This design was run with modified .lib files in place of the original ASAP7 PDK's. Gate delays, capacitances and power were changed (see the excerpt below), so these are not the results of the original ASAP7. The PDK's .lef, .gds and wire RC files are unchanged.

## config.mk

```make
export PLATFORM = asap7
export DESIGN_NAME = framebuffer_scanout
export DESIGN_NICKNAME = d
export VERILOG_FILES = /design/src/rtl/framebuffer_scanout.sv
export SDC_FILE = /design/constraint.sdc
export NUM_CORES = 1
export LEC_CHECK = 0
export ABC_AREA = 1
export ABC_CLOCK_PERIOD_IN_PS = 160
export BC_NLDM_LIB_FILES = /design/modified/asap7sc7p5t_AO_RVT_FF_nldm_211120.lib /design/modified/asap7sc7p5t_INVBUF_RVT_FF_nldm_220122.lib /design/modified/asap7sc7p5t_OA_RVT_FF_nldm_211120.lib /design/modified/asap7sc7p5t_SIMPLE_RVT_FF_nldm_211120.lib /design/modified/asap7sc7p5t_SEQ_RVT_FF_nldm_220123.lib
export BUFFER_PORTS_ARGS = -buffer_cell BUFx3_ASAP7_75t_R
export CORE_ASPECT_RATIO = 0.9
export CORE_MARGIN = 1.5
export CORE_UTILIZATION = 44
export CORNER = BC
export CTS_CLUSTER_DIAMETER = 50
export DETAILED_ROUTE_END_ITERATION = 8
export PLACE_DENSITY = 0.75
export SYNTH_ARGS = -nofsm -noshare
export SYNTH_HDL_FRONTEND = slang
export SYNTH_SLANG_ARGS = --single-unit
export TNS_END_PERCENT = 20
```

## constraint.sdc

```tcl
# times in ps, capacitances in fF
create_clock -name clk -period 160 [get_ports clk]
set_input_delay 8 -clock clk [delete_from_list [all_inputs] [get_ports clk]]
set_output_delay 8 -clock clk [all_outputs]
set_load 0.5 [all_outputs]
```

## src/rtl/framebuffer_scanout.sv

```systemverilog
// Display raster timing generator and framebuffer reader.
// Owns double-buffer selection, flipped on the first blank line.
module framebuffer_scanout #(
  parameter int DISPLAY_WIDTH         = 100,
  parameter int DISPLAY_HEIGHT        = 100,
  parameter int H_FRONT               = 2,
  parameter int H_SYNC                = 4,
  parameter int H_BACK                = 4,
  parameter int V_FRONT               = 1,
  parameter int V_SYNC                = 2,
  parameter int V_BACK                = 2,
  parameter int FRAMEBUFFER_DATA_BITS = 16,
  parameter int FRAMEBUFFER_SIZE      = DISPLAY_WIDTH * DISPLAY_HEIGHT,
  parameter int FRAMEBUFFER_ADDR_BITS = $clog2(FRAMEBUFFER_SIZE),
  parameter int RD_LATENCY            = 1
) (
  input  logic                             clk,
  input  logic                             rst,
  output logic                             fb_rd_en,
  output logic [FRAMEBUFFER_ADDR_BITS:0]   fb_rd_addr,
  input  logic [FRAMEBUFFER_DATA_BITS-1:0] fb_rd_data,
  output logic                             hsync,
  output logic                             vsync,
  output logic                             de,
  output logic [FRAMEBUFFER_DATA_BITS-1:0] pixel_data,
  output logic                             frame_start,
  output logic                             buffer_sel,
  input  logic                             swap_req,
  output logic                             swap_ack
);

  localparam int H_TOTAL = DISPLAY_WIDTH + H_FRONT + H_SYNC + H_BACK;
  localparam int V_TOTAL = DISPLAY_HEIGHT + V_FRONT + V_SYNC + V_BACK;
  localparam int HW = $clog2(H_TOTAL);
  localparam int VW = $clog2(V_TOTAL);
  localparam int AW = FRAMEBUFFER_ADDR_BITS;
  localparam int L  = RD_LATENCY;

  localparam logic [HW-1:0] H_ACT  = HW'(DISPLAY_WIDTH);
  localparam logic [HW-1:0] H_SS   = HW'(DISPLAY_WIDTH + H_FRONT);
  localparam logic [HW-1:0] H_SE   = HW'(DISPLAY_WIDTH + H_FRONT + H_SYNC);
  localparam logic [HW-1:0] H_LAST = HW'(H_TOTAL - 1);
  localparam logic [VW-1:0] V_ACT  = VW'(DISPLAY_HEIGHT);
  localparam logic [VW-1:0] V_LA   = VW'(DISPLAY_HEIGHT - 1);
  localparam logic [VW-1:0] V_SS   = VW'(DISPLAY_HEIGHT + V_FRONT);
  localparam logic [VW-1:0] V_SE   = VW'(DISPLAY_HEIGHT + V_FRONT + V_SYNC);
  localparam logic [VW-1:0] V_LAST = VW'(V_TOTAL - 1);
  localparam logic [AW-1:0] ROW_STEP = AW'(DISPLAY_WIDTH);

  logic [HW-1:0] h_count;
  logic [VW-1:0] v_count;
  logic [AW-1:0] row_base;
  logic          active;
  logic          h_wrap;
  logic          hs_raw;
  logic          vs_raw;
  logic          fs_raw;
  logic          swap_point;

  logic          de0;
  logic          hs0;
  logic          vs0;
  logic          fs0;
  logic [L-1:0]  de_sr;
  logic [L-1:0]  hs_sr;
  logic [L-1:0]  vs_sr;
  logic [L-1:0]  fs_sr;

  assign active     = (h_count < H_ACT) && (v_count < V_ACT);
  assign h_wrap     = (h_count == H_LAST);
  assign hs_raw     = !((h_count >= H_SS) && (h_count < H_SE));
  assign vs_raw     = !((v_count >= V_SS) && (v_count < V_SE));
  assign fs_raw     = (h_count == '0) && (v_count == '0);
  assign swap_point = (h_count == '0) && (v_count == V_ACT);

  // Raster counters and the row-base accumulator replacing x+W*y.
  always_ff @(posedge clk) begin
    if (!rst) begin
      h_count  <= '0;
      v_count  <= '0;
      row_base <= '0;
    end else if (h_wrap) begin
      h_count <= '0;
      if (v_count == V_LAST) begin
        v_count  <= '0;
        row_base <= '0;
      end else begin
        v_count <= v_count + VW'(1);
        if (v_count < V_LA)
          row_base <= row_base + ROW_STEP;
      end
    end else begin
      h_count <= h_count + HW'(1);
    end
  end

  // Read stage: strobe and address, plus timing flags that will ride the delay line.
  always_ff @(posedge clk) begin
    if (!rst) begin
      fb_rd_en   <= 1'b0;
      fb_rd_addr <= '0;
      de0        <= 1'b0;
      hs0        <= 1'b1;
      vs0        <= 1'b1;
      fs0        <= 1'b0;
    end else begin
      fb_rd_en <= active;
      if (active)
        fb_rd_addr <= {buffer_sel, row_base + AW'(h_count)};
      de0 <= active;
      hs0 <= hs_raw;
      vs0 <= vs_raw;
      fs0 <= fs_raw;
    end
  end

  // Delay timing by the read latency so it lines up with returned data.
  always_ff @(posedge clk) begin
    if (!rst) begin
      de_sr <= '0;
      hs_sr <= '1;
      vs_sr <= '1;
      fs_sr <= '0;
    end else begin
      de_sr[0] <= de0;
      hs_sr[0] <= hs0;
      vs_sr[0] <= vs0;
      fs_sr[0] <= fs0;
      for (int i = 1; i < L; i++) begin
        de_sr[i] <= de_sr[i-1];
        hs_sr[i] <= hs_sr[i-1];
        vs_sr[i] <= vs_sr[i-1];
        fs_sr[i] <= fs_sr[i-1];
      end
    end
  end

  // Buffer flip, sampled once per frame at the start of vertical blank.
  always_ff @(posedge clk) begin
    if (!rst) begin
      buffer_sel <= 1'b0;
      swap_ack   <= 1'b0;
    end else begin
      swap_ack <= 1'b0;
      if (swap_point && swap_req) begin
        buffer_sel <= ~buffer_sel;
        swap_ack   <= 1'b1;
      end
    end
  end

  assign de          = de_sr[L-1];
  assign hsync       = hs_sr[L-1];
  assign vsync       = vs_sr[L-1];
  assign frame_start = fs_sr[L-1];
  assign pixel_data  = de ? fb_rd_data : '0;

endmodule

```

## asap7_excerpts/config.mk

```make
# Excerpt of asap7/config.mk
# A value set with ?= is a default, which the design's own settings replace.
export DONT_USE_CELLS          = *x1p*_ASAP7* *xp*_ASAP7*
export DONT_USE_CELLS          += SDF* ICG*
export IO_PLACER_H             ?= M4
export IO_PLACER_V             ?= M5
export PLACE_DENSITY ?= 0.60
export MIN_ROUTING_LAYER       ?= M2
export MIN_CLK_ROUTING_LAYER   ?= M4
export MAX_ROUTING_LAYER       ?= M7
```

## asap7_excerpts/tech.lef

```lef
# Excerpt of asap7/lef/asap7_tech_1x_201209.lef
LAYER M1
  TYPE ROUTING ;
  DIRECTION VERTICAL ;
  PITCH 0.036 ;
  WIDTH 0.018 ;
END M1
LAYER M2
  TYPE ROUTING ;
  DIRECTION HORIZONTAL ;
  WIDTH 0.018 ;
  PITCH 0.045 0.036 ;
END M2
LAYER M3
  TYPE ROUTING ;
  DIRECTION VERTICAL ;
  PITCH 0.036 ;
  WIDTH 0.018 ;
END M3
LAYER M4
  TYPE ROUTING ;
  DIRECTION HORIZONTAL ;
  PITCH 0.048 ;
  WIDTH 0.024 ;
END M4
LAYER M5
  TYPE ROUTING ;
  DIRECTION VERTICAL ;
  PITCH 0.048 ;
  WIDTH 0.024 ;
END M5
LAYER M6
  TYPE ROUTING ;
  DIRECTION HORIZONTAL ;
  PITCH 0.064 ;
  WIDTH 0.032 ;
END M6
LAYER M7
  TYPE ROUTING ;
  DIRECTION VERTICAL ;
  PITCH 0.064 ;
  WIDTH 0.032 ;
  TYPE ROUTING ;
  DIRECTION VERTICAL ;
END M7
# Excerpt of asap7/lef/asap7sc7p5t_28_R_1x_220121a.lef
SITE asap7sc7p5t
  CLASS CORE ;
  SIZE 0.054 BY 0.270 ;
END asap7sc7p5t
```

## asap7_excerpts/setRC.tcl

```tcl
# Excerpt of asap7/setRC.tcl
# Resistance in kohm and capacitance in fF, per um of wire. Final timing uses extracted values instead.
set_layer_rc -layer M2 -resistance 4.62311E-02 -capacitance 1.84542E-01
set_layer_rc -layer M3 -resistance 3.63251E-02 -capacitance 1.53955E-01
set_layer_rc -layer M4 -resistance 2.03083E-02 -capacitance 1.89434E-01
set_layer_rc -layer M5 -resistance 1.93005E-02 -capacitance 1.71593E-01
set_layer_rc -layer M6 -resistance 1.18619E-02 -capacitance 1.76146E-01
set_layer_rc -layer M7 -resistance 1.25311E-02 -capacitance 1.47030E-01
set_wire_rc -signal -resistance 3.23151E-02 -capacitance 1.73323E-01
set_wire_rc -clock -resistance 5.13971E-02 -capacitance 1.44549E-01
```

## asap7_excerpts/modified/cells.lib

```liberty
/* modified .lib (not the original values) */
/* An excerpt, not the whole library; the values are the modified ones that the flow read. It holds,
   for a selection of cell families, the type with the most total area after synthesis of run 1.
   Some cells of the worst setup path after synthesis of run 1 are included. Delay tables are given
   for some arcs of that path, cut to the rows and columns near its slews and loads. Of an arc's
   conditions, only those that set its delay on the path are kept. The other tables are samples, cut
   to their first index points. Units and nominal conditions, the same in each file, are given once.
   Everything else is left out. */
/* /design/modified/asap7sc7p5t_AO_RVT_FF_nldm_211120.lib (modified) */
library (asap7sc7p5t_AO_RVT_FF_nldm_211120) {
  delay_model : table_lookup;
  capacitive_load_unit (1,ff);
  leakage_power_unit : "1pW";
  time_unit : "1ps";
  voltage_unit : "1V";
  nom_voltage : 0.77;
  lu_table_template (delay_template_7x7_x1) {
    variable_1 : input_net_transition;
    variable_2 : total_output_net_capacitance;
  }
  cell (AOI21x1_ASAP7_75t_R) {
    area : 0.11664;
    leakage_power () {
      value : 64.6341;
    }
    pin (Y) {
      direction : output;
      function : "(!A1 * !B) + (!A2 * !B)";
      max_capacitance : 23.04;
      timing () {
        related_pin : "A1";
        timing_sense : negative_unate;
        timing_type : combinational;
        cell_rise (delay_template_7x7_x1) {
          index_1 ("5, 10");
          index_2 ("0.36, 0.72, 1.44");
          values ( \
            "6.62464, 7.77485, 9.96641", \
            "7.66827, 8.94696, 11.1765" \
          );
        }
      }
    }
    pin (A1) {
      direction : input;
      capacitance : 0.954638;
      rise_capacitance : 0.941926;
      fall_capacitance : 0.954638;
    }
    pin (A2) {
      direction : input;
      capacitance : 0.839123;
      rise_capacitance : 0.838407;
      fall_capacitance : 0.839123;
    }
    pin (B) {
      direction : input;
      capacitance : 0.956047;
      rise_capacitance : 0.956047;
      fall_capacitance : 0.95413;
    }
  }
}
/* /design/modified/asap7sc7p5t_INVBUF_RVT_FF_nldm_220122.lib (modified) */
library (asap7sc7p5t_INVBUF_RVT_FF_nldm_211120) {
  lu_table_template (delay_template_7x7_x1) {
    variable_1 : input_net_transition;
    variable_2 : total_output_net_capacitance;
  }
  cell (BUFx2_ASAP7_75t_R) {
    area : 0.0729;
    leakage_power () {
      value : 73.062;
    }
    pin (Y) {
      direction : output;
      function : "A";
      max_capacitance : 92.16;
      timing () {
        related_pin : "A";
        timing_sense : positive_unate;
        timing_type : combinational;
        cell_rise (delay_template_7x7_x1) {
          index_1 ("5, 10");
          index_2 ("1.44, 2.88");
          values ( \
            "13.8596, 16.3575", \
            "15.525, 18.0165" \
          );
        }
      }
    }
    pin (A) {
      direction : input;
      capacitance : 0.4097;
      rise_capacitance : 0.4097;
      fall_capacitance : 0.409461;
    }
  }
  cell (INVx1_ASAP7_75t_R) {
    area : 0.04374;
    leakage_power () {
      value : 33.9208;
    }
    pin (Y) {
      direction : output;
      function : "!A";
      max_capacitance : 46.08;
      timing () {
        related_pin : "A";
        timing_sense : negative_unate;
        timing_type : combinational;
        cell_fall (delay_template_7x7_x1) {
          index_1 ("20, 40, 80");
          index_2 ("1.44, 2.88");
          values ( \
            "11.989, 16.9435", \
            "15.3597, 22.0593", \
            "19.4995, 28.3448" \
          );
        }
      }
    }
    pin (A) {
      direction : input;
      capacitance : 0.464927;
      rise_capacitance : 0.464901;
      fall_capacitance : 0.464927;
    }
  }
}
/* /design/modified/asap7sc7p5t_OA_RVT_FF_nldm_211120.lib (modified) */
library (asap7sc7p5t_OA_RVT_FF_nldm_211120) {
  lu_table_template (delay_template_7x7_x1) {
    variable_1 : input_net_transition;
    variable_2 : total_output_net_capacitance;
  }
  cell (OA21x2_ASAP7_75t_R) {
    area : 0.10206;
    leakage_power () {
      value : 176.406;
    }
    pin (Y) {
      direction : output;
      function : "(A1 * B) + (A2 * B)";
      max_capacitance : 92.16;
      timing () {
        related_pin : "A1";
        timing_sense : positive_unate;
        timing_type : combinational;
        cell_rise (delay_template_7x7_x1) {
          index_1 ("5, 10, 20");
          index_2 ("1.44, 2.88");
          values ( \
            "15.9379, 18.5166", \
            "17.4271, 20.0065", \
            "20.2824, 22.8352" \
          );
        }
      }
    }
    pin (A1) {
      direction : input;
      capacitance : 0.556521;
      rise_capacitance : 0.549108;
      fall_capacitance : 0.556521;
    }
    pin (A2) {
      direction : input;
      capacitance : 0.583641;
      rise_capacitance : 0.583641;
      fall_capacitance : 0.583579;
    }
    pin (B) {
      direction : input;
      capacitance : 0.572689;
      rise_capacitance : 0.572689;
      fall_capacitance : 0.566327;
    }
  }
}
/* /design/modified/asap7sc7p5t_SIMPLE_RVT_FF_nldm_211120.lib (modified) */
library (asap7sc7p5t_SIMPLE_RVT_FF_nldm_250407) {
  lu_table_template (delay_template_7x7) {
    variable_1 : input_net_transition;
    variable_2 : total_output_net_capacitance;
  }
  power_lut_template (power_template_7x7) {
    variable_1 : input_transition_time;
    variable_2 : total_output_net_capacitance;
  }
  cell (AND2x2_ASAP7_75t_R) {
    area : 0.08748;
    cell_leakage_power : 90.4756;
    leakage_power () {
      value : 90.4756;
    }
    pin (Y) {
      direction : output;
      function : "(A * B)";
      max_capacitance : 92.16;
      timing () {
        related_pin : "A";
        timing_sense : positive_unate;
        timing_type : combinational;
        cell_rise (delay_template_7x7) {
          index_1 ("5, 10");
          index_2 ("1.44, 2.88, 5.76");
          values ( \
            "10.9948, 12.8775, 16.1251", \
            "11.7287, 13.6096, 16.8529" \
          );
        }
      }
      internal_power () {
        related_pin : "B";
        rise_power (power_template_7x7) {
          index_1 ("5, 10");
          index_2 ("1.44, 2.88");
          values ( \
            "0.381133, 0.39386", \
            "0.37537, 0.386495" \
          );
        }
      }
    }
    pin (A) {
      direction : input;
      capacitance : 0.565527;
      rise_capacitance : 0.565527;
      fall_capacitance : 0.554236;
    }
    pin (B) {
      direction : input;
      capacitance : 0.577011;
      rise_capacitance : 0.576139;
      fall_capacitance : 0.577011;
    }
  }
  cell (FAx1_ASAP7_75t_R) {
    area : 0.20412;
    cell_leakage_power : 125.07;
    leakage_power () {
      value : 125.07;
    }
    pin (CON) {
      direction : output;
      function : "(!A * !B) + (!A * !CI) + (!B * !CI)";
      max_capacitance : 46.08;
      timing () {
        related_pin : "B";
        timing_sense : negative_unate;
        timing_type : combinational;
        when : "(!A * CI)";
        cell_rise (delay_template_7x7) {
          index_1 ("10, 20");
          index_2 ("0.72, 1.44, 2.88, 5.76");
          values ( \
            "12.7255, 15.7617, 21.6397, 33.1763", \
            "15.0266, 18.0622, 23.9825, 35.5845" \
          );
        }
      }
    }
    pin (SN) {
      direction : output;
      function : "(A * B * !CI) + (A * !B * CI) + (!A * B * CI) + (!A * !B * !CI)";
      max_capacitance : 46.08;
    }
    pin (A) {
      direction : input;
      capacitance : 1.61419;
      rise_capacitance : 1.61419;
      fall_capacitance : 1.61271;
    }
    pin (B) {
      direction : input;
      capacitance : 1.77116;
      rise_capacitance : 1.76858;
      fall_capacitance : 1.77116;
    }
    pin (CI) {
      direction : input;
      capacitance : 1.30452;
      rise_capacitance : 1.30274;
      fall_capacitance : 1.30452;
    }
  }
  cell (NAND2x1_ASAP7_75t_R) {
    area : 0.08748;
    cell_leakage_power : 75.2135;
    leakage_power () {
      value : 75.2135;
    }
    pin (Y) {
      direction : output;
      function : "(!A) + (!B)";
      max_capacitance : 46.08;
      timing () {
        related_pin : "A";
        timing_sense : negative_unate;
        timing_type : combinational;
        cell_rise (delay_template_7x7) {
          index_1 ("5, 10");
          index_2 ("0.72, 1.44, 2.88");
          values ( \
            "8.60798, 10.8305, 15.1507", \
            "10.4273, 12.6631, 17.0127" \
          );
        }
      }
    }
    pin (A) {
      direction : input;
      capacitance : 1.00345;
      rise_capacitance : 1.00345;
      fall_capacitance : 0.972138;
    }
    pin (B) {
      direction : input;
      capacitance : 1.00491;
      rise_capacitance : 1.00341;
      fall_capacitance : 1.00491;
    }
  }
  cell (NOR2x1_ASAP7_75t_R) {
    area : 0.08748;
    cell_leakage_power : 58.7173;
    leakage_power () {
      value : 58.7173;
    }
    pin (Y) {
      direction : output;
      function : "(!A * !B)";
      max_capacitance : 46.08;
      internal_power () {
        related_pin : "B";
        rise_power (power_template_7x7) {
          index_1 ("5, 10");
          index_2 ("0.72, 1.44");
          values ( \
            "0.413772, 0.423334", \
            "0.40314, 0.41107" \
          );
        }
      }
    }
    pin (A) {
      direction : input;
      capacitance : 0.762608;
      rise_capacitance : 0.736925;
      fall_capacitance : 0.762608;
    }
    pin (B) {
      direction : input;
      capacitance : 0.772933;
      rise_capacitance : 0.772933;
      fall_capacitance : 0.771561;
    }
  }
  cell (NOR3x1_ASAP7_75t_R) {
    area : 0.16038;
    pin (Y) {
      direction : output;
      function : "(!A * !B * !C)";
      max_capacitance : 46.08;
      timing () {
        related_pin : "A";
        timing_sense : negative_unate;
        timing_type : combinational;
        cell_fall (delay_template_7x7) {
          index_1 ("5, 10, 20");
          index_2 ("0.72, 1.44");
          values ( \
            "5.1834, 6.66267", \
            "6.30264, 7.78435", \
            "7.77491, 9.74618" \
          );
        }
      }
    }
    pin (A) {
      direction : input;
      capacitance : 1.00466;
      rise_capacitance : 1.00466;
      fall_capacitance : 1.00136;
    }
    pin (B) {
      direction : input;
      capacitance : 0.977543;
      rise_capacitance : 0.943054;
      fall_capacitance : 0.977543;
    }
    pin (C) {
      direction : input;
      capacitance : 0.95004;
      rise_capacitance : 0.911799;
      fall_capacitance : 0.95004;
    }
  }
  cell (OR4x1_ASAP7_75t_R) {
    area : 0.10206;
    cell_leakage_power : 81.9481;
    leakage_power () {
      value : 81.9481;
    }
    pin (Y) {
      direction : output;
      function : "(A) + (B) + (C) + (D)";
      max_capacitance : 46.08;
      timing () {
        related_pin : "A";
        timing_sense : positive_unate;
        timing_type : combinational;
        cell_rise (delay_template_7x7) {
          index_1 ("5, 10");
          index_2 ("0.72, 1.44, 2.88");
          values ( \
            "8.05528, 9.71848, 12.8377", \
            "9.20624, 10.8714, 13.9998" \
          );
        }
      }
    }
    pin (A) {
      direction : input;
      capacitance : 0.479559;
      rise_capacitance : 0.479559;
      fall_capacitance : 0.478427;
    }
    pin (B) {
      direction : input;
      capacitance : 0.447961;
      rise_capacitance : 0.439565;
      fall_capacitance : 0.447961;
    }
    pin (C) {
      direction : input;
      capacitance : 0.447004;
      rise_capacitance : 0.437756;
      fall_capacitance : 0.447004;
    }
    pin (D) {
      direction : input;
      capacitance : 0.460223;
      rise_capacitance : 0.450169;
      fall_capacitance : 0.460223;
    }
  }
  cell (TIELOx1_ASAP7_75t_R) {
    area : 0.04374;
    cell_leakage_power : 1.67142;
    leakage_power () {
      value : 1.67142;
    }
    pin (L) {
      direction : output;
      function : "0";
    }
  }
  cell (XOR2x2_ASAP7_75t_R) {
    area : 0.16038;
    cell_leakage_power : 146.68;
    leakage_power () {
      value : 146.68;
    }
    pin (Y) {
      direction : output;
      function : "(A * !B) + (!A * B)";
      max_capacitance : 92.16;
      timing () {
        related_pin : "A";
        timing_sense : non_unate;
        timing_type : combinational;
        cell_rise (delay_template_7x7) {
          index_1 ("5, 10");
          index_2 ("1.44, 2.88");
          values ( \
            "27.6957, 30.7953", \
            "29.4549, 32.5595" \
          );
        }
      }
    }
    pin (A) {
      direction : input;
      capacitance : 0.936076;
      rise_capacitance : 0.863596;
      fall_capacitance : 0.936076;
    }
    pin (B) {
      direction : input;
      capacitance : 1.01684;
      rise_capacitance : 1.01684;
      fall_capacitance : 1.01069;
    }
  }
}
/* /design/modified/asap7sc7p5t_SEQ_RVT_FF_nldm_220123.lib (modified) */
library (asap7sc7p5t_SEQ_RVT_FF_nldm_220123) {
  lu_table_template (delay_template_7x7) {
    variable_1 : input_net_transition;
    variable_2 : total_output_net_capacitance;
  }
  power_lut_template (passive_power_template_7x1) {
    variable_1 : input_transition_time;
  }
  cell (DFFHQNx1_ASAP7_75t_R) {
    area : 0.2916;
    leakage_power () {
      value : 213.991;
    }
    pin (QN) {
      direction : output;
      function : "IQN";
      max_capacitance : 46.08;
      timing () {
        related_pin : "CLK";
        timing_sense : non_unate;
        timing_type : rising_edge;
        cell_rise (delay_template_7x7) {
          index_1 ("5, 10");
          index_2 ("2.88, 5.76");
          values ( \
            "45.5102, 55.265", \
            "47.1573, 56.934" \
          );
        }
      }
    }
    pin (CLK) {
      direction : input;
      capacitance : 0.433268;
      rise_capacitance : 0.429483;
      fall_capacitance : 0.433268;
      internal_power () {
        when : "(!D * !QN)";
        fall_power (passive_power_template_7x1) {
          index_1 ("5, 10, 20");
          values ( \
            "0.773734, 0.767489, 0.76193" \
          );
        }
      }
    }
    pin (D) {
      direction : input;
      capacitance : 0.51572;
      rise_capacitance : 0.51572;
      fall_capacitance : 0.513982;
    }
    ff (IQN,IQNN) {
      clocked_on : "CLK";
      next_state : "!D";
    }
  }
}
```

The following results are with the modified .lib, not the original.
== Word level (Yosys, flattened, before mapping) ==
Index checks and enable logic that the tools add are counted.
Storage, ports and cells
  bits in read-only memories: 0
  bits in registers: 53
  memories kept: 0
  RAM bits: 0
  bits in latches: 0
  input bits: 19
Operators by class
  bitwise logic cells: 2
  shift-type cells: 0
  reduce and logical (&&, ||, !) cells: 13
  equality and inequality tests: 3
  multipliers: 0
  order comparisons: 7
  $add $sub $neg: 4
  muxes and demuxes: 5
  divide/modulo/power cells: 0
Operators by type and width (count)
  < comparator 7 bit, second input constant: 5
  2-to-1 mux 14 bit: 2
  equality test 7 bit, second input constant: 3
  2-to-1 mux 16 bit: 1
  adder 14 x 7 -> 14 bit: 1
  adder 14 x 7 -> 14 bit, second input constant: 1
  adder 7 x 1 -> 7 bit, second input constant: 2
  >= comparator 7 bit, second input constant: 2
  logical NOT 7 bit: 2
  2-to-1 mux 7 bit: 1
  logical AND 1 bit: 6
  logical NOT 1 bit: 2
  inverter 1 bit: 2
  AND reduction 2 bit: 1
  nonzero test 2 bit: 1
  OR reduction 2 bit: 1
  2-to-1 mux 1 bit: 1

== Depth between registers and ports, before layout ==
Gate-level depths: netlist of run 1.
  depth after elaboration: 4
  mapped depth: 11
  mapped depth without buffers: 10

== Worst setup path before layout of run 1 ==
Ideal clock, no wire load.
  kind: register to register
  from: register row_base[2]
  to: register fb_rd_addr[11]
  path slack: -11.6 ps
  period minus slack after synthesis: 171.6 ps
  data required time: 143.9 ps
  cell stages (with the launch flop): 11
  arrival time: 155.5 ps
  cells stage by stage: DFFHQNx1 INVx1 FAx1 NOR3x1 NOR2x1 NOR3x1 NOR2x1 NOR2x1 NOR2x1 NOR3x1 NOR2x1
On the way
  longest elaborated chain between the ends: 1
RTL lines
  from (decl): RTL line 52  | logic [AW-1:0] row_base;
  from (signal assigned): RTL line 90  | row_base <= row_base + ROW_STEP;
  adder 14 x 7 -> 14 bit: RTL line 109  | fb_rd_addr <= {buffer_sel, row_base + AW'(h_count)};
  to (signal assigned): RTL line 109
  to (decl): RTL line 20  | output logic [FRAMEBUFFER_ADDR_BITS:0] fb_rd_addr,
No other way between the ends.
A chain may end at the register's enable or synchronous reset.

== Final worst setup path of run 1 ==
  from: register h_count[6]
  to: register row_base[13]
On the way
  longest elaborated chain between the ends: 2
RTL lines
  from (decl): RTL line 50  | logic [HW-1:0] h_count;
  from (signal assigned): RTL line 93  | h_count <= h_count + HW'(1);
  equality test 7 bit: RTL line 70  | assign h_wrap = (h_count == H_LAST);
  AND reduction 2 bit (no source line)
No other way between the ends.

== The excerpt's cells in the synthesized netlist of run 1 ==
Instances and area
  DFFHQNx1: count 51, total area 14.872 µm²
  NOR2x1: count 86, total area 7.523 µm²
  NOR3x1: count 25, total area 4.010 µm²
  AND2x2: count 38, total area 3.324 µm²
  INVx1: count 55, total area 2.406 µm²
  NAND2x1: count 25, total area 2.187 µm²
  OA21x2: count 17, total area 1.735 µm²
  AOI21x1: count 13, total area 1.516 µm²
  XOR2x2: count 5, total area 0.802 µm²
  BUFx2: count 10, total area 0.729 µm²
  OR4x1: count 3, total area 0.306 µm²
  FAx1: count 1, total area 0.204 µm²
  TIELOx1: count 1, total area 0.044 µm²
  other types (21): count 70, total area 7.829 µm²
  total: count 400, total area 47.487 µm²

== Worst setup path after synthesis of run 1, arc by arc ==
Ideal clock, no wire load.
Start of the path
  kind: register to register
  launch clock arrival: 0.0 ps
Arcs
  DFFHQNx1: timing arc CLK->QN, edge in and out rise->rise, slew at the input 0.0 ps, load capacitance 4.06 fF, cell delay 47.9 ps
  INVx1: timing arc A->Y, edge in and out rise->fall, slew at the input 34.8 ps, load capacitance 1.77 fF, cell delay 15.9 ps
  FAx1: timing arc B->CON, edge in and out fall->rise, slew at the input 19.6 ps, load capacitance 1.52 fF, cell delay 18.3 ps
  NOR3x1: timing arc B->Y, edge in and out rise->fall, slew at the input 26.3 ps, load capacitance 1.87 fF, cell delay 13.3 ps
  NOR2x1: timing arc B->Y, edge in and out fall->rise, slew at the input 15.3 ps, load capacitance 1.78 fF, cell delay 9.1 ps
  NOR3x1: timing arc A->Y, edge in and out rise->fall, slew at the input 12.3 ps, load capacitance 0.77 fF, cell delay 6.7 ps
  NOR2x1: timing arc B->Y, edge in and out fall->rise, slew at the input 9.9 ps, load capacitance 6.67 fF, cell delay 17.9 ps
  NOR2x1: timing arc B->Y, edge in and out rise->fall, slew at the input 32.3 ps, load capacitance 0.77 fF, cell delay 8.2 ps
  NOR2x1: timing arc B->Y, edge in and out fall->rise, slew at the input 10.3 ps, load capacitance 1.00 fF, cell delay 6.4 ps
  NOR3x1: timing arc A->Y, edge in and out rise->fall, slew at the input 9.9 ps, load capacitance 0.77 fF, cell delay 6.4 ps
  NOR2x1: timing arc B->Y, edge in and out fall->rise, slew at the input 10.4 ps, load capacitance 0.52 fF, cell delay 5.3 ps
At the end point
  arrival time: 155.5 ps
  data required time: 143.9 ps
  path slack: -11.6 ps

The following results are with the modified .lib, not the original.
==> run_results.csv, run 1 <==
group,metric,value,unit
run_status,outcome,"completed",
timing,worst_pin_slew,65.1,ps
placed_design,dp_hpwl,696,um
worst_setup_path,rr_startpoint,"h_count[6]$_SDFF_PP0_",
flow_run,drv_cap,0,
worst_setup_path,r2r_slack,0.2,ps
detailed_routing,drt-pass1-iter-count,2,
placed_design,io_buffers,56,
worst_setup_path,cp-endpoint,"row_base[13]$_SDFFE_PN0P_",
global_routing,grt-ovfl-total,0,
placed_design,post-place-ws,-2.98,ps
yosys,yosysMostFrequentCell,"NOR2x1",
final_layout,drive_gt1_share,40.1,%
worst_setup_path,crit-reg2reg-capture,"row_base[13]$_SDFFE_PN0P_",
floorplanning,coreArea,106,um^2
yosys,syn_inst,400,
yosys,synth.area.top_cells,"DFFHQNx1 31%, NOR2x1 16%, NOR3x1 8.4%, AND2x2 7.0%, INVx1 5.1%",
power,powerDensity,13700,nW/um^2
floorplanning,num_rows,36,
power,p_sw,0.177,mW
power,p_leak,44.0,nW
yosys,yosysWarnings,1,
worst_setup_path,crit_cells,6,
clocking,cts_tree,"built",
timing,layout_setup_ws,0.178,ps
yosys,synth_seq_area_share,31.3,%
worst_setup_path,startpoint_type,"flop",
detailed_routing,first_iter_violations,34,
detailed_routing,viasPerCell,5.84,
yosys,syn_avg_cell_area,0.119,um^2
floorplanning,die_area,179,um^2
detailed_routing,drc,0,
global_routing,grt_pass1_wl,1430,um
yosys,synth_cell_types,34,
floorplanning,start_util,44.8,%
yosys,syn_area,47.5,um^2
power,internal-power,0.619,mW
final_layout,nets,513,
final_layout,diodes,0,
clocking,clkSinkCount,51,
power,pwr-share-comb,8.9,%
global_routing,grt_start_max_net_pins,21,
floorplanning,die_h,12.9,um
floorplanning,ios,57,
placed_design,place_congestion,0.532,
clocking,cts_buffers,5,
detailed_routing,ant_nets,0,
timing,post-route-period-util,99.9,%
floorplanning,die_x,14.0,um
power,swShare,22.2,%
detailed_routing,wire_per_inst,1.53,um
timing,hold_viol,0,
clocking,clkLatencyLatePin,46,ps
timing,setup_viol,0,
yosys,synth_top_area_share,31.3,%
worst_setup_path,worst_ep_arrival_time,192,ps
global_routing,grtUsageTotal,5.88,%
power,clkPwrFrac,26.4,%
yosys,synth_ff_type,"DFFHQNx1",
worst_setup_path,cp-end-kind,"flop",
worst_setup_path,slowest_stage,"DFFHQNx1",
timing,clock.fmax,6.26,GHz
clocking,cts-root-buf,"BUFx4",
detailed_routing,drt-total-wl,868,um
timing,finalMaxSlewViolations,0,
clocking,h-tree-depth,2,
final_layout,final_util,54.8,%
yosys,synth_area_leader_cell,"DFFHQNx1",
worst_setup_path,worstPathCellList,"NOR2x2 > AND3x4 > NAND2x2 > AOI21x1 > NAND2x1 > AOI21x1",
timing,rsz0062_at_grt,"true",
worst_setup_path,crit_path_start,"h_count[6]$_SDFF_PP0_",
yosys,synth_nets,420,
worst_setup_path,crit_required,193,ps
yosys,synthArstFlopShare,0,%
worst_setup_path,path_common_cell,"AOI21x1",
yosys,synthTopCellsByCount,"86 x NOR2x1, 55 x INVx1, 51 x DFFHQNx1",
timing,skew,3.67,ps
worst_setup_path,crit_fanout,8,
detailed_routing,vias,3306,
timing,period_needed,160,ps
worst_setup_path,crit_family,"flip-flops",
power,p_seq_share,64.7,%
worst_setup_path,critPathMaxStageDelay,53,ps
worst_setup_path,reg2reg_depth,6,
yosys,yosys_register_bits,51,
clocking,clk_pin_slew_worst_paths,22,ps
clocking,clockBufferDepth,2,
power,ir_drop,5.35,mV
global_routing,grt_pass1_vias,3198,
timing,slew_headroom,79.6,%
worst_setup_path,crit_type,"flop to flop",
worst_setup_path,crit_buf_inv,0,
hold_path,worst_hold_path_type,"input port to flop",
final_layout,syn_to_final_growth,22.4,%
## worst min-delay path by stage
stage / from / to / cells past startpoint
floorplan: rst / h_count[1]$_SDFF_PP0_ / 2
global placement: rst / vsync$_SDFF_PN1_ / 2
detailed placement: rst / vsync$_SDFF_PN1_ / 2
CTS: swap_req / swap_ack$_SDFF_PN0_ / 5
global route: swap_req / swap_ack$_SDFF_PN0_ / 5
finish: swap_req / swap_ack$_SDFF_PN0_ / 5
## cells by family (layout without fill, tap and decap cells)
| group | Yosys count | after routing | share of synthesized area, % |
|---|---|---|---|
| simple gates | 212 | 213 | 44.8 |
| other cells | 1 | 1 | 0.0921 |
| fa+ha+maj | 2 | 2 | 0.706 |
| buf+inv | 78 | 171 | 9.40 |
| xor+xnor | 6 | 6 | 2.03 |
| flops | 51 | 51 | 31.3 |
| compound gates | 50 | 50 | 11.6 |
## per-stage QoR
stage,setup TNS (ps),cells,power [mW],cell area (um^2),hold slack [ps]
6_report,0,566,0.796,58.1,5.06
5_1_grt,-41.2,566,0.817,58.1,4.04
3_3_place_gp,0,550,0.604,56.6,27.9
4_1_cts,0,563,0.801,57.7,3.84
3_5_place_dp,-9.62,550,0.605,56.6,28.6
2_1_floorplan,0,400,0.577,47.6,15.7
## power groups by stage
stage	Clock (mW)	Sequential (mW)	Combinational, mW
2_1_floorplan	0	0.535	0.0422
5_1_grt	0.227	0.516	0.0745
3_5_place_dp	0	0.536	0.0688
6_report	0.210	0.515	0.0705
4_1_cts	0.215	0.515	0.0712
3_3_place_gp	0	0.536	0.0683
## repair_timing
| item | CTS | global route |
|---|---|---|
| resized for setup | 1 | 5 |
| pin swaps | 1 | 8 |
| setup buffers | 0 | 2 |
| gates cloned | 0 | 1 |
| hold endpoints to repair | 17 | 0 |
| hold buffers | 5 | 0 |
| endpoints found under the setup margin | 17 | 20 |
## routing by layer
metal / wire [um] / vias up / share of wire, % / global-route usage (%)
M1: - / 1423 / - / -
M2: 390 / 1745 / 45 / 14.6
M3: 406 / 120 / 47 / 11.6
M4: 58 / 18 / 6.7 / 1.03
M5: 12 / 0 / 1.4 / 1.18
M6: 0 / 0 / 0 / 0
M7: 0 / - / 0 / 0
## registers in the layout, summed over array words and instances, names as in the netlist, 7 cells and up
register,cells
row_base,12
fb_rd_addr,15
v_count,7
h_count,7
## final cells by class
type,count,area (um^2)
clock buffer,6,0.583
clock inverter,2,0.190
fill,546,47.9
inverter,59,2.73
multi-input combinational,271,28.4
sequential,51,14.9
tap,72,2.10
tie,1,0.0437
timing repair buffer,104,9.20
## tightest hold or removal path: cells and delay by family
family	cells	cell delay [ps]
buf+inv	3	36
simple gates	2	20
## layout by cell type, fill, tap and decap left out, types with 3 or more instances in the layout
cell,count
AO21x1,10
INVx2,5
BUFx3,96
OAI21x1,5
AOI21x1,13
NOR3x1,25
BUFx2,6
BUFx4,5
OA21x2,17
AOI211x1,4
XOR2x2,5
NAND2x1,24
OR4x1,3
DFFHQNx1,48
AND3x1,19
AND2x2,38
BUFx6f,3
INVx1,52
NOR2x2,9
DFFHQNx2,3
NOR2x1,85
Power figures use the tool's default switching activity.
==> inputs of run 2 (changes only) <==
- REMOVE_ABC_BUFFERS: not set -> 1
The following results are with the modified .lib, not the original.
==> run_results.csv, run 2 (same netlist as run 1, synthesis figures left out) <==
group,metric,value,unit
final_layout,largest_register_ffs,15,
final_layout,instances_no_fill,566,
placed_design,dp_hpwl,681,um
floorplanning,die_area,179,um^2
floorplanning,num_rows,36,
worst_setup_path,crit_buf_inv,1,
worst_setup_path,crit_path_start,"row_base[2]$_SDFFE_PN0P_",
worst_setup_path,worst_ep_arrival_time,193,ps
power,p_leak,43.9,nW
power,ir_drop,5.33,mV
timing,setup_viol,1,
power,powerDensity,13700,nW/um^2
clocking,h-tree-depth,2,
clocking,clkSinkCount,51,
floorplanning,ios,57,
timing,clock.fmax,6.23,GHz
floorplanning,start_util,44.8,%
worst_setup_path,startpoint_type,"flop",
timing,layout_setup_ws,-0.495,ps
worst_setup_path,crit_fanout,8,
detailed_routing,first_iter_violations,32,
clocking,clkLatencyLatePin,45,ps
floorplanning,die_x,14.0,um
worst_setup_path,critPathMaxStageDelay,44,ps
final_layout,layout_commonest_cell,"BUFx3",
worst_setup_path,worstPathCellList,"BUFx6f > NOR2x1 > AND2x4 > NOR2x2 > XOR2x2 > NOR2x1 > NAND2x1 > AOI21x1",
timing,skew,3.02,ps
global_routing,grt_pass1_wl,1410,um
detailed_routing,viasPerCell,5.81,
clocking,cts_buffers,5,
worst_setup_path,crit_type,"flop to flop",
final_layout,drive_gt1_share,39.3,%
placed_design,place_inst,553,
run_status,violations,"negative setup slack",
detailed_routing,ant_nets,0,
clocking,cts-root-buf,"BUFx4",
floorplanning,coreArea,106,um^2
timing,hold_viol,0,
final_layout,largest_registers,"fb_rd_addr: 15 flops, row_base: 12 flops",
final_layout,final_cell_mix,"95 x BUFx3, 84 x NOR2x1, 54 x INVx1",
hold_path,worst_hold_path_type,"input port to flop",
global_routing,grt_start_max_net_pins,21,
final_layout,nets,513,
placed_design,post-place-ws,-9.28,ps
run_status,outcome,"finished with violations",
final_layout,diodes,0,
clocking,cts_tree,"built",
global_routing,grt_pass1_vias,3071,
timing,rsz0062_at_grt,"true",
timing,finalMaxSlewViolations,0,
final_layout,top_register,"fb_rd_addr",
flow_run,drv_cap,0,
worst_setup_path,cp-end-kind,"flop",
final_layout,fillers,555,
worst_setup_path,path_common_cell,"NOR2x1",
timing,slew_headroom,81.1,%
timing,worst_pin_slew,60.4,ps
hold_path,min_from,"swap_req",
timing,post-route-period-util,100,%
timing,period_needed,160,ps
global_routing,grt-ovfl-total,0,
clocking,clockBufferDepth,2,
floorplanning,die_h,12.9,um
worst_setup_path,crit_required,192,ps
worst_setup_path,rr_startpoint,"row_base[2]$_SDFFE_PN0P_",
worst_setup_path,crit_family,"simple AND/OR/NAND/NOR gates",
detailed_routing,drt-pass1-iter-count,3,
detailed_routing,wire_per_inst,1.48,um
timing,fin_hold_ws,4.79,ps
worst_setup_path,slowest_stage,"DFFHQNx1",
detailed_routing,drc,0,
placed_design,io_buffers,56,
global_routing,grtUsageTotal,5.85,%
clocking,clk_pin_slew_worst_paths,21,ps
detailed_routing,vias,3290,
power,fin_total_pwr,0.797,mW
placed_design,place_congestion,0.521,
final_layout,syn_to_final_growth,22.6,%
detailed_routing,drt-total-wl,836,um
run 2: cell count changes in the layout (fill, tap and decap cells not counted), moves of 2 or more:
cell and change:
DFFHQNx1 +3, DFFHQNx2 -3, INVx1 +2, INVx2 -2
INVx5 +2
run 2: layout make-up:
type | instances | area [um^2] | area share [%]
clock buffer | 6 | 0.612 | 1.05
clock inverter | 2 | 0.175 | 0.300
inverter | 59 | 2.71 | 4.66
multi-input combinational | 270 | 28.3 | 48.7
sequential | 51 | 14.9 | 25.5
tap | 72 | 2.10 | 3.61
tie | 1 | 0.0437 | 0.0751
timing repair buffer | 105 | 9.37 | 16.1
run 2: metrics by stage:
step / utilization [%] / area, um^2 / TNS, ps
3_5_place_dp: 53.5 / 56.7 / -54.0
2_1_floorplan: - / 45.7 / -136
6_report: 54.9 / 58.2 / -0.495
4_1_cts: 54.7 / 58.0 / 0
5_1_grt: 54.9 / 58.2 / -56.9
3_3_place_gp: 53.5 / 56.7 / -19.9
run 2: worst paths after layout:
kind | slack [ps] | to | cells after the start
setup / recovery | -0.5 | row_base[7]$_SDFFE_PN0P_ | 8
hold reg to reg | 32 | frame_start$_SDFF_PN0_ | 1
setup reg to reg | -0.5 | row_base[7]$_SDFFE_PN0P_ | 8
hold / removal | 5 | swap_ack$_SDFF_PN0_ | 5
run 2: power breakdown:
| group | total (mW) | internal (mW) | switching (mW) |
|---|---|---|---|
| Clock | 0.212 | 0.0739 | 0.138 |
| Sequential | 0.515 | 0.512 | 0.00291 |
| Combinational | 0.0706 | 0.0373 | 0.0332 |
run 2: what timing repair did:
action | 4_1_cts | 5_1_grt
resized for setup | 3 | 5
hold buffers | 5 | 0
endpoints found under the setup margin | 21 | 28
endpoints found under the hold margin | 17 | 0
setup buffers | 0 | 0
pin swaps | 1 | 9
run 2: tightest hold or removal path: cells and delay by family:
kind,cells,cell delay (ps)
buffers and inverters,3,36
AND/OR/NAND/NOR,2,20
run 2: routing by layer:
| metal | track usage (%) | vias to the layer above | routed length (um) |
|---|---|---|---|
| M7 | 0 | - | 0 |
| M6 | 0 | 0 | 0 |
| M5 | 1.23 | 0 | 15 |
| M4 | 1.49 | 19 | 70 |
| M3 | 10.9 | 141 | 370 |
| M2 | 14.8 | 1708 | 379 |
| M1 | - | 1422 | - |
==> inputs of run 3 (changes only) <==
- ABC_AREA: 1 -> 0
- PLACE_DENSITY: 0.75 -> 0.76
- SLEW_MARGIN: not set -> 30
The following results are with the modified .lib, not the original.
==> run_results.csv, run 3 <==
group,metric,value,unit
run_status,outcome,"finished with violations",
run_status,violations,"negative setup slack",
timing,clock.fmax,5.28,GHz
timing,skew,7.01,ps
timing,worst_pin_slew,72.2,ps
timing,period_needed,189,ps
yosys,synth_seq_area_share,34.1,%
power,p_leak,49.1,nW
yosys,syn_avg_cell_area,0.123,um^2
worst_setup_path,slowest_stage,"DFFHQNx1",
power,fin_total_pwr,0.809,mW
floorplanning,num_rows,34,
timing,setup_tns,-778,ps
worst_setup_path,crit_required,196,ps
final_layout,drive_gt1_share,51.8,%
yosys,syn_inst,354,
clocking,clk_pin_slew_worst_paths,40,ps
floorplanning,die_h,12.4,um
worst_setup_path,worstPathCellList,"INVx2 > FAx1 > OAI21x1 > AO221x1 > NAND2x1 > BUFx3 > AND4x1 > OR4x1",
timing,slew_headroom,77.4,%
clocking,clockBufferDepth,2,
yosys,syn_area,43.6,um^2
final_layout,final_cell_mix,"128 x BUFx3, 51 x DFFHQNx1, 41 x INVx1",
worst_setup_path,rr_startpoint,"h_count[2]$_SDFF_PP0_",
placed_design,postPlaceCellArea,55.1,um^2
yosys,synthArstFlopShare,0,%
power,powerDensity,14000,nW/um^2
yosys,synth_area_leader_cell,"DFFHQNx1",
detailed_routing,route.m4.wl,86,um
flow_run,drv_cap,0,
detailed_routing,ant_nets,0,
final_layout,stdcell_area,58.0,um^2
detailed_routing,drt-pass1-iter-count,4,
yosys,synth_ff_type,"DFFHQNx1",
yosys,synth_cell_types,40,
final_layout,nets,498,
timing,layout_setup_ws,-29.3,ps
yosys,yosysMostFrequentCell,"DFFHQNx1",
worst_setup_path,reg2reg_depth,8,
floorplanning,coreArea,95.7,um^2
final_layout,layout_commonest_cell,"BUFx3",
timing,post-route-period-util,118,%
detailed_routing,viasPerCell,6.46,
hold_path,holdPathStages,4,
final_layout,final_util,60.6,%
timing,setup_viol,42,
hold_path,worst_hold_path_type,"input port to flop",
detailed_routing,wl_m3,440,um
yosys,yosysWarnings,1,
final_layout,top_register,"fb_rd_addr",
power,ir_drop,5.57,mV
worst_setup_path,cp-end-kind,"flop",
worst_setup_path,crit_fanout,3,
detailed_routing,drt-total-wl,939,um
worst_setup_path,crit_family,"flip-flops",
global_routing,grt-ovfl-total,0,
worst_setup_path,crit_buf_inv,2,
global_routing,grtUsageTotal,6.73,%
worst_setup_path,crit_cells,8,
final_layout,largest_registers,"fb_rd_addr: 15 flops, row_base: 12 flops",
detailed_routing,drc,0,
placed_design,dp_hpwl,712,um
final_layout,diodes,0,
floorplanning,ios,57,
worst_setup_path,critPathMaxStageDelay,48,ps
clocking,cts_tree,"built",
final_layout,syn_to_final_growth,33.1,%
timing,finalMaxSlewViolations,0,
global_routing,grt_pass1_wl,1490,um
detailed_routing,wl_m2,392,um
floorplanning,die_x,13.5,um
yosys,synthTopCellsByCount,"51 x DFFHQNx1, 44 x INVx1, 37 x AND2x2",
hold_path,hold_end,"buffer_sel$_SDFFE_PN0P_",
worst_setup_path,worst_ep_arrival_time,225,ps
detailed_routing,first_iter_violations,76,
clocking,clkLatencyLatePin,47,ps
clocking,cts_buffers,5,
clocking,cts-root-buf,"BUFx2",
worst_setup_path,crit_type,"flop to flop",
floorplanning,die_area,168,um^2
detailed_routing,vias,3531,
global_routing,grt_start_max_net_pins,33,
placed_design,post-place-ws,-31.8,ps
clocking,clkSinkCount,51,
timing,hold_viol,0,
detailed_routing,wire_per_inst,1.72,um
timing,rsz0062_at_grt,"true",
yosys,synth_top_area_share,34.1,%
placed_design,io_buffers,56,
placed_design,place_congestion,0.516,
final_layout,largest_register_ffs,15,
worst_setup_path,crit-reg2reg-capture,"fb_rd_addr[10]$_SDFFE_PN0P_",
worst_setup_path,r2r_slack,-29,ps
yosys,yosys_register_bits,51,
worst_setup_path,startpoint_type,"flop",
hold_path,min_from,"rst",
floorplanning,start_util,45.5,%
clocking,h-tree-depth,2,
global_routing,grt_pass1_vias,3211,
yosys,synth.area.top_cells,"DFFHQNx1 34%, AND2x2 7.4%, AND3x1 5.4%, NAND2x1 4.8%, INVx1 4.4%",
[run 3: worst max-delay path by stage]
stage | from | to | slack, ps
floorplan | row_base[2]$_SDFFE_PN0P_ | fb_rd_addr[7]$_SDFFE_PN0P_ | -58
global route | h_count[2]$_SDFF_PP0_ | fb_rd_addr[10]$_SDFFE_PN0P_ | -35
CTS | h_count[2]$_SDFF_PP0_ | fb_rd_addr[10]$_SDFFE_PN0P_ | -26
finish | h_count[2]$_SDFF_PP0_ | fb_rd_addr[10]$_SDFFE_PN0P_ | -29
detailed placement | row_base[2]$_SDFFE_PN0P_ | fb_rd_addr[10]$_SDFFE_PN0P_ | -32
global placement | row_base[2]$_SDFFE_PN0P_ | fb_rd_addr[10]$_SDFFE_PN0P_ | -30
[run 3: kinds of logic (layout without fill, tap and decap cells)]
family          after synthesis  after routing  share of synthesized area [%]
xor+xnor                     15             15                           5.72
simple gates                151            151                           32.6
other cells                   1              1                          0.100
flops                        51             51                           34.1
buf+inv                      78            202                           11.8
compound gates               56             57                           14.9
fa+ha+maj                     2              2                          0.770
[run 3: report_power, final]
part / internal (mW) / leakage, nW / switching [mW]
clock network: 0.0534 / 0.508 / 0.154
registers: 0.515 / 11.6 / 0.00379
logic: 0.0464 / 37.0 / 0.0361
[run 3: layout make-up]
type / count / area [um^2]
repair buffers: 150 / 14.0
clock inverters: 3 / 0.744
well taps: 68 / 1.98
flip-flops and latches: 51 / 14.9
tie cells: 1 / 0.0437
inverters: 44 / 1.97
fillers: 465 / 37.7
multi-input cells: 225 / 24.0
clock buffers: 5 / 0.365
[run 3: what timing repair did]
item / 4_1_cts / 5_1_grt
pin swaps: 7 / 19
gates cloned: 1 / 0
resized for setup: 6 / 10
endpoints found under the hold margin: 6 / 0
hold buffers: 5 / 0
endpoints found under the setup margin: 57 / 41
setup buffers: 3 / 5
[run 3: worst min-delay path: cells and delay by family]
kind | cells | cell delay (ps)
simple gates | 1 | 18
buf+inv | 3 | 47
[run 3: per-layer routing]
metal / vias up / share of wire (%) / global-route usage (%)
M7: - / 0 / 0
M6: 0 / 0 / 0
M5: 0 / 2.1 / 1.63
M4: 23 / 9.2 / 1.52
M3: 188 / 47 / 13.3
M2: 1885 / 42 / 16.2
M1: 1435 / - / -
[run 3: stage by stage]
step | hold slack [ps] | cells
6_report | 10.9 | 547
5_1_grt | 10.9 | 547
4_1_cts | 11.7 | 542
3_5_place_dp | 31.6 | 525
3_3_place_gp | 31.1 | 525
2_1_floorplan | 2.45 | 320
